## src/rtl/icap_stream_ctrl.sv

```systemverilog
// icap_stream_ctrl: ICAPE2 bitstream writer and counted readback.
// Write words pass a FIFO; readback is credit-limited into an output FIFO.
module icap_stream_ctrl #(
  parameter int DATA_WIDTH   = 32,
  parameter int WFIFO_DEPTH  = 16,
  parameter int RFIFO_DEPTH  = 8,
  parameter int READ_LATENCY = 3,
  parameter bit BIT_SWAP     = 1'b1
) (
  input  logic                  CLK,
  input  logic                  RST,
  input  logic [DATA_WIDTH-1:0] s_data,
  input  logic                  s_valid,
  output logic                  s_ready,
  input  logic                  s_last,
  input  logic                  rd_start,
  input  logic [15:0]           rd_count,
  output logic [DATA_WIDTH-1:0] m_data,
  output logic                  m_valid,
  input  logic                  m_ready,
  output logic                  busy,
  output logic                  done,
  output logic                  icap_csib,
  output logic                  icap_rdwrb,
  output logic [DATA_WIDTH-1:0] icap_i,
  input  logic [DATA_WIDTH-1:0] icap_o
);
  localparam int WAW = $clog2(WFIFO_DEPTH);
  localparam int RAW = $clog2(RFIFO_DEPTH);
  localparam logic [WAW:0] WONE = 1;
  localparam logic [RAW:0] RONE = 1;
  localparam logic [RAW+1:0] RCAP = (RAW+2)'(RFIFO_DEPTH);

  typedef enum logic [2:0] {
    IDLE, WRITE, RD_SW, RD_ISSUE, RD_DRAIN, RD_END
  } state_e;

  function automatic logic [DATA_WIDTH-1:0] swap(
    input logic [DATA_WIDTH-1:0] w
  );
    logic [DATA_WIDTH-1:0] r;
    r = w;
    if (BIT_SWAP)
      for (int b = 0; b < DATA_WIDTH/8; b++)
        for (int k = 0; k < 8; k++)
          r[8*b+k] = w[8*b+7-k];
    return r;
  endfunction

  state_e state_q, state_d;
  logic csib_q, csib_d, rdwrb_q, rdwrb_d, done_q, done_d;
  logic [DATA_WIDTH-1:0] icapi_q, icapi_d;
  logic [15:0] rem_q, rem_d;
  logic [RAW:0] infl_q;
  logic [READ_LATENCY:0] tag_q;
  logic issue;

  logic [DATA_WIDTH:0] wmem [WFIFO_DEPTH];
  logic [WAW:0] wwp_q, wrp_q;
  logic wfull, wempty, wpush, wpop, wlast;
  logic [DATA_WIDTH-1:0] wdata;

  assign wempty = wwp_q == wrp_q;
  assign wfull = (wwp_q[WAW] != wrp_q[WAW]) &&
                 (wwp_q[WAW-1:0] == wrp_q[WAW-1:0]);
  assign s_ready = !wfull && !RST;
  assign wpush = s_valid && s_ready;
  assign {wlast, wdata} = wmem[wrp_q[WAW-1:0]];

  logic [DATA_WIDTH-1:0] rmem [RFIFO_DEPTH];
  logic [RAW:0] rwp_q, rrp_q, rocc;
  logic [RAW+1:0] used;
  logic rpush, rpop;

  assign rocc = rwp_q - rrp_q;
  assign used = {1'b0, rocc} + {1'b0, infl_q};
  assign m_valid = rwp_q != rrp_q;
  assign m_data = rmem[rrp_q[RAW-1:0]];
  assign rpop = m_valid && m_ready;
  // tag_q[k] marks the cycle k after an enable reached the primitive
  assign rpush = tag_q[READ_LATENCY];

  assign busy = state_q != IDLE;
  assign done = done_q;
  assign icap_csib = csib_q;
  assign icap_rdwrb = rdwrb_q;
  assign icap_i = icapi_q;

  always_comb begin
    state_d = state_q;
    csib_d = 1'b1;
    rdwrb_d = rdwrb_q;
    icapi_d = icapi_q;
    done_d = 1'b0;
    rem_d = rem_q;
    wpop = 1'b0;
    issue = 1'b0;
    unique case (state_q)
      IDLE: begin
        rdwrb_d = 1'b0;
        if (!wempty) begin
          state_d = WRITE;
        end else if (rd_start) begin
          if (rd_count == '0) begin
            done_d = 1'b1;
          end else begin
            rem_d = rd_count;
            state_d = RD_SW;
          end
        end
      end
      WRITE: begin
        rdwrb_d = 1'b0;
        if (!wempty) begin
          wpop = 1'b1;
          csib_d = 1'b0;
          icapi_d = swap(wdata);
          if (wlast) begin
            state_d = IDLE;
            done_d = 1'b1;
          end
        end
      end
      RD_SW: begin
        rdwrb_d = 1'b1;
        state_d = RD_ISSUE;
      end
      RD_ISSUE: begin
        rdwrb_d = 1'b1;
        if (used < RCAP) begin
          issue = 1'b1;
          csib_d = 1'b0;
          rem_d = rem_q - 16'd1;
          if (rem_q == 16'd1) state_d = RD_DRAIN;
        end
      end
      RD_DRAIN: begin
        rdwrb_d = 1'b1;
        if (infl_q == '0) state_d = RD_END;
      end
      RD_END: begin
        rdwrb_d = 1'b0;
        done_d = 1'b1;
        state_d = IDLE;
      end
      default: state_d = IDLE;
    endcase
  end

  always_ff @(posedge CLK) begin
    if (RST) begin
      state_q <= IDLE;
      csib_q <= 1'b1;
      rdwrb_q <= 1'b0;
      icapi_q <= '0;
      done_q <= 1'b0;
      rem_q <= '0;
      infl_q <= '0;
      tag_q <= '0;
      wwp_q <= '0;
      wrp_q <= '0;
      rwp_q <= '0;
      rrp_q <= '0;
    end else begin
      state_q <= state_d;
      csib_q <= csib_d;
      rdwrb_q <= rdwrb_d;
      icapi_q <= icapi_d;
      done_q <= done_d;
      rem_q <= rem_d;
      infl_q <= infl_q + {{RAW{1'b0}}, issue}
                       - {{RAW{1'b0}}, rpush};
      tag_q <= {tag_q[READ_LATENCY-1:0], issue};
      if (wpush) wwp_q <= wwp_q + WONE;
      if (wpop) wrp_q <= wrp_q + WONE;
      if (rpush) rwp_q <= rwp_q + RONE;
      if (rpop) rrp_q <= rrp_q + RONE;
    end
  end

  always_ff @(posedge CLK) begin
    if (wpush) wmem[wwp_q[WAW-1:0]] <= {s_last, s_data};
    if (rpush) rmem[rwp_q[RAW-1:0]] <= swap(icap_o);
  end

  // direction may only flip while the primitive is deselected
  a_rdwrb: assert property (@(posedge CLK) disable iff (RST)
    (rdwrb_d != rdwrb_q) |-> (csib_q && csib_d));

endmodule

```

## config.mk

```make
export PLATFORM = ihp-sg13g2
export DESIGN_NAME = icap_stream_ctrl
export DESIGN_NICKNAME = d
export VERILOG_FILES = /design/src/rtl/icap_stream_ctrl.sv
export SDC_FILE = /design/constraint.sdc
export NUM_CORES = 1
export LEC_CHECK = 0
export ABC_AREA = 1
export BUFFER_PORTS_ARGS = -buffer_cell sg13g2_buf_2
export CAP_MARGIN = 5
export CORE_UTILIZATION = 50
export CTS_CLUSTER_SIZE = 6
export DETAILED_ROUTE_END_ITERATION = 8
export PLACE_DENSITY = 0.73
export SYNTH_ARGS = -nofsm -noshare
export SYNTH_HDL_FRONTEND = slang
export SYNTH_SLANG_ARGS = --single-unit
```

## constraint.sdc

```tcl
create_clock -name CLK -period 4.25 [get_ports CLK]
set_clock_uncertainty 0.1 [all_clocks]
set_input_delay 0.85 -clock CLK [delete_from_list [all_inputs] [get_ports CLK]]
set_output_delay 0.85 -clock CLK [all_outputs]
set_load 0.02 [all_outputs]
```

==> run metrics <==
IO Pins=about 160; Post-DRT Antenna Nets=0; vias in the first global route=approximately 35000; YS warnings=1; Core ar.=between 0.1 and 0.15 mm^2; max-fanout violation count=1; max-cap violations=0; placement row count=between 100 and 150; RSZ-0062 raised after global routing=false; Die H=roughly 420 um; DRT iter0 DRCs=about 1800; Total Wirelength=156000 um; WP buf/inv=7; Final setup viols=0; Vias=35900; Startpoint Class=flip-flop; clk slew on worst S/H paths=20 ps; crit path DAT=2090 ps; CTS H-Tree Depth=5; PD cells=~250 mW/mm^2; Post-Syn Instances=approximately 4800; pin count of the biggest net entering global routing=17; Post-Route Setup TNS=0 ps; routed length on Metal3=approximately 67000 um; Top Family by Delay on Critical Path=buffers and inverters; maximum VDD drop=0.00965 V; Metal2 Wirelength=approximately 83000 um; Final Slew Violations=0; fillers=between 7000 and 8000; total CTS buffers=between 150 and 200; Yosys top cell area share=0.563; antenna violations before repair=0; Root Driver=buf_16; fin crit share=0.715; final hold violation count=0; Worst slew margin=0.767; wire length on Metal4=about 5400 um; Top cell by count, worst path=buf_1; Highest Clock Rate=about 330 MHz; Hold WC Path Type=flip-flop to flip-flop; Post-DP HPWL=roughly 120000 um; clock tree buffer depth=4; Tightest Pin Transition=585 ps; design area=just over 0.09 mm^2; Synth cell types=37; total power=approximately 23 mW; Post-CTS Hold Buffers=0; status=finished, violations left; CP cell instances=inv_1 -> buf_1 -> buf_1 -> buf_1 -> buf_1 -> buf_1 -> a21oi_1 -> o21ai_1 -> o21ai_1 -> mux2_1 -> buf_2; Multi-input gate area=~0.027 mm^2; violated checks=fanout limit; share of cells above drive strength 1=0.0701; IO buf count=155; mapped cell area=between 0.07 and 0.08 mm^2; post-CTS resize count=0; clk sinks=around 870; top post-synthesis cells by area=dfrbpq_1, o21ai_1, nand2_1; routed len/inst=~25 um; Crit Path Category=flip-flop to primary output; Total Nets Final=6220; DIE AREA=about 0.18 mm^2; post-route DRC violation count=0; # Taps=0; CP max FO=8; gpl congestion=0.528; Final min period=about 3000 ps; final design utilization=0.621; total grt overflow=0; Vias per Instance=about 6; Worst Path Required=about 3300 ps; Die W=424 um; post-placement cell area=approximately 0.084 mm^2; #FFs+latches synth=871; Area Overhead vs Synth=22.7%; total track usage=0.110; CP Capture Type=primary output; Mean Syn Cell Area=15.9 um^2; Leak=4170 nW; post-synth top area cell=dfrbpq_1; slowest stage cell, crit path=dfrbpq_1; First-pass DRT Iterations=5; later-pin clock latency in the skew report=between 400 and 500 ps; FF+latch area=about 0.043 mm^2; Main synth FF type=dfrbpq_1; CP max stage delay=around 220 ps; global-route wire length before repair=between 200000 and 250000 um; Initial Util=0.506; post-synthesis sequential area ratio=0.563; CTS tree=done; ANT cells=0; Setup Buffers After CTS=0
area by class of cell:
cell class | instances | area share
clock inverter | 2 | 0.000176
multi-input combinational | 3112 | 0.291
sequential | 871 | 0.459
inverter | 384 | 0.0230
timing repair buffer | 699 | 0.0576
tie | 871 | 0.0679
clock buffer | 209 | 0.102
metal layers:
layer / vias up / share of wire / global-route usage
Metal3: 941 / 0.43 / 0.174
Metal1: 18400 / - / -
Metal2: 16500 / 0.53 / 0.272
Metal5: - / 0.00034 / 0
Metal4: 9 / 0.035 / 0.00118
synth_stat cells, types with 2 or more instances:
library cell	count
nor2_2	11
a21o_1	6
nand4_1	5
o21ai_1	1154
inv_8	2
nand3_1	262
a22oi_1	2
inv_4	2
and2_1	2
nor3_2	3
a21oi_1	414
xor2_1	8
buf_1	231
xnor2_1	5
buf_2	66
mux2_1	32
nor2b_1	7
inv_1	375
nand2_1	778
inv_2	5
a221oi_1	7
nand2_2	35
nand3b_1	6
buf_4	85
nor3_1	22
nand2b_1	130
a21oi_2	3
nor4_1	5
nor2b_2	3
dfrbpq_1	871
buf_8	18
nor2_1	209
cells by family (layout without fill, tap and decap cells):
group | Yosys count | in the layout | synth area share
xor+xnor | 13 | 13 | 0.00249
buf+inv | 785 | 1294 | 0.0806
flops | 871 | 871 | 0.563
mux | 32 | 32 | 0.00765
simple gates | 1481 | 1481 | 0.156
other cells | 1 | 871 | 0.0000957
compound gates | 1586 | 1586 | 0.191
registers in the layout (all words and copies together) (netlist names), 4 cells and up, named ones only:
signal,flops
wmem,528
rmem,256
icap_i,32
rem_q,16
wrp_q,5
wwp_q,5
infl_q,4
rrp_q,4
rwp_q,4
tag_q,4
worst reg2reg max path: cells and delay by family, from the launching register on:
| kind | cells | stage delay, ps |
|---|---|---|
| flip-flops | 1 | 280 |
| buffers and inverters | 8 | 1500 |
| AND/OR/NAND/NOR | 3 | 230 |
| AO/OA/AOI/OAI | 4 | 340 |
path summary, 6_finish.rpt:
check                                          from                       to  slack [ps]  depth (start not counted)
worst max-delay path                      flip-flop               m_data[19]        1210                         11
worst max register to register            flip-flop  icap_i[20]$_SDFFE_PP0P_        1660                         15
worst min-delay path            tag_q[1]$_SDFF_PP0_      tag_q[2]$_SDFF_PP0_         150                          1
worst min register to register  tag_q[1]$_SDFF_PP0_      tag_q[2]$_SDFF_PP0_         150                          1
cell usage in the layout (no fill, tap or decap), types with 2 or more instances in the layout:
cell type / instances
nor2_2: 11
buf_1: 544
inv_2: 5
buf_16: 209
a21o_1: 6
mux2_1: 32
inv_1: 376
xor2_1: 8
a21oi_1: 414
nor3_1: 22
nand3b_1: 6
nor4_1: 5
xnor2_1: 5
nor3_2: 3
a221oi_1: 7
nor2b_1: 7
nand2b_1: 130
buf_2: 155
o21ai_1: 1154
nand3_1: 262
nand2_2: 35
nand4_1: 5
tiehi: 871
inv_8: 2
and2_1: 2
nand2_1: 778
a21oi_2: 3
nor2_1: 209
inv_4: 3
a22oi_1: 2
dfrbpq_1: 871
nor2b_2: 3
power breakdown:
| part | internal [mW] | switching (mW) |
|---|---|---|
| clock network | 7.14 | 2.93 |
| registers | 11.4 | 0.176 |
| logic | 0.530 | 0.958 |
metrics by stage:
stage	hold WS (ps)	setup WS, ps	cells
floorplan	146	2230	5639
global placement	148	1550	5937
detailed placement	152	1520	5937
CTS	148	1150	6148
global route	150	941	6148
finish	150	1210	6148
(Power assumes the default switching activity.)
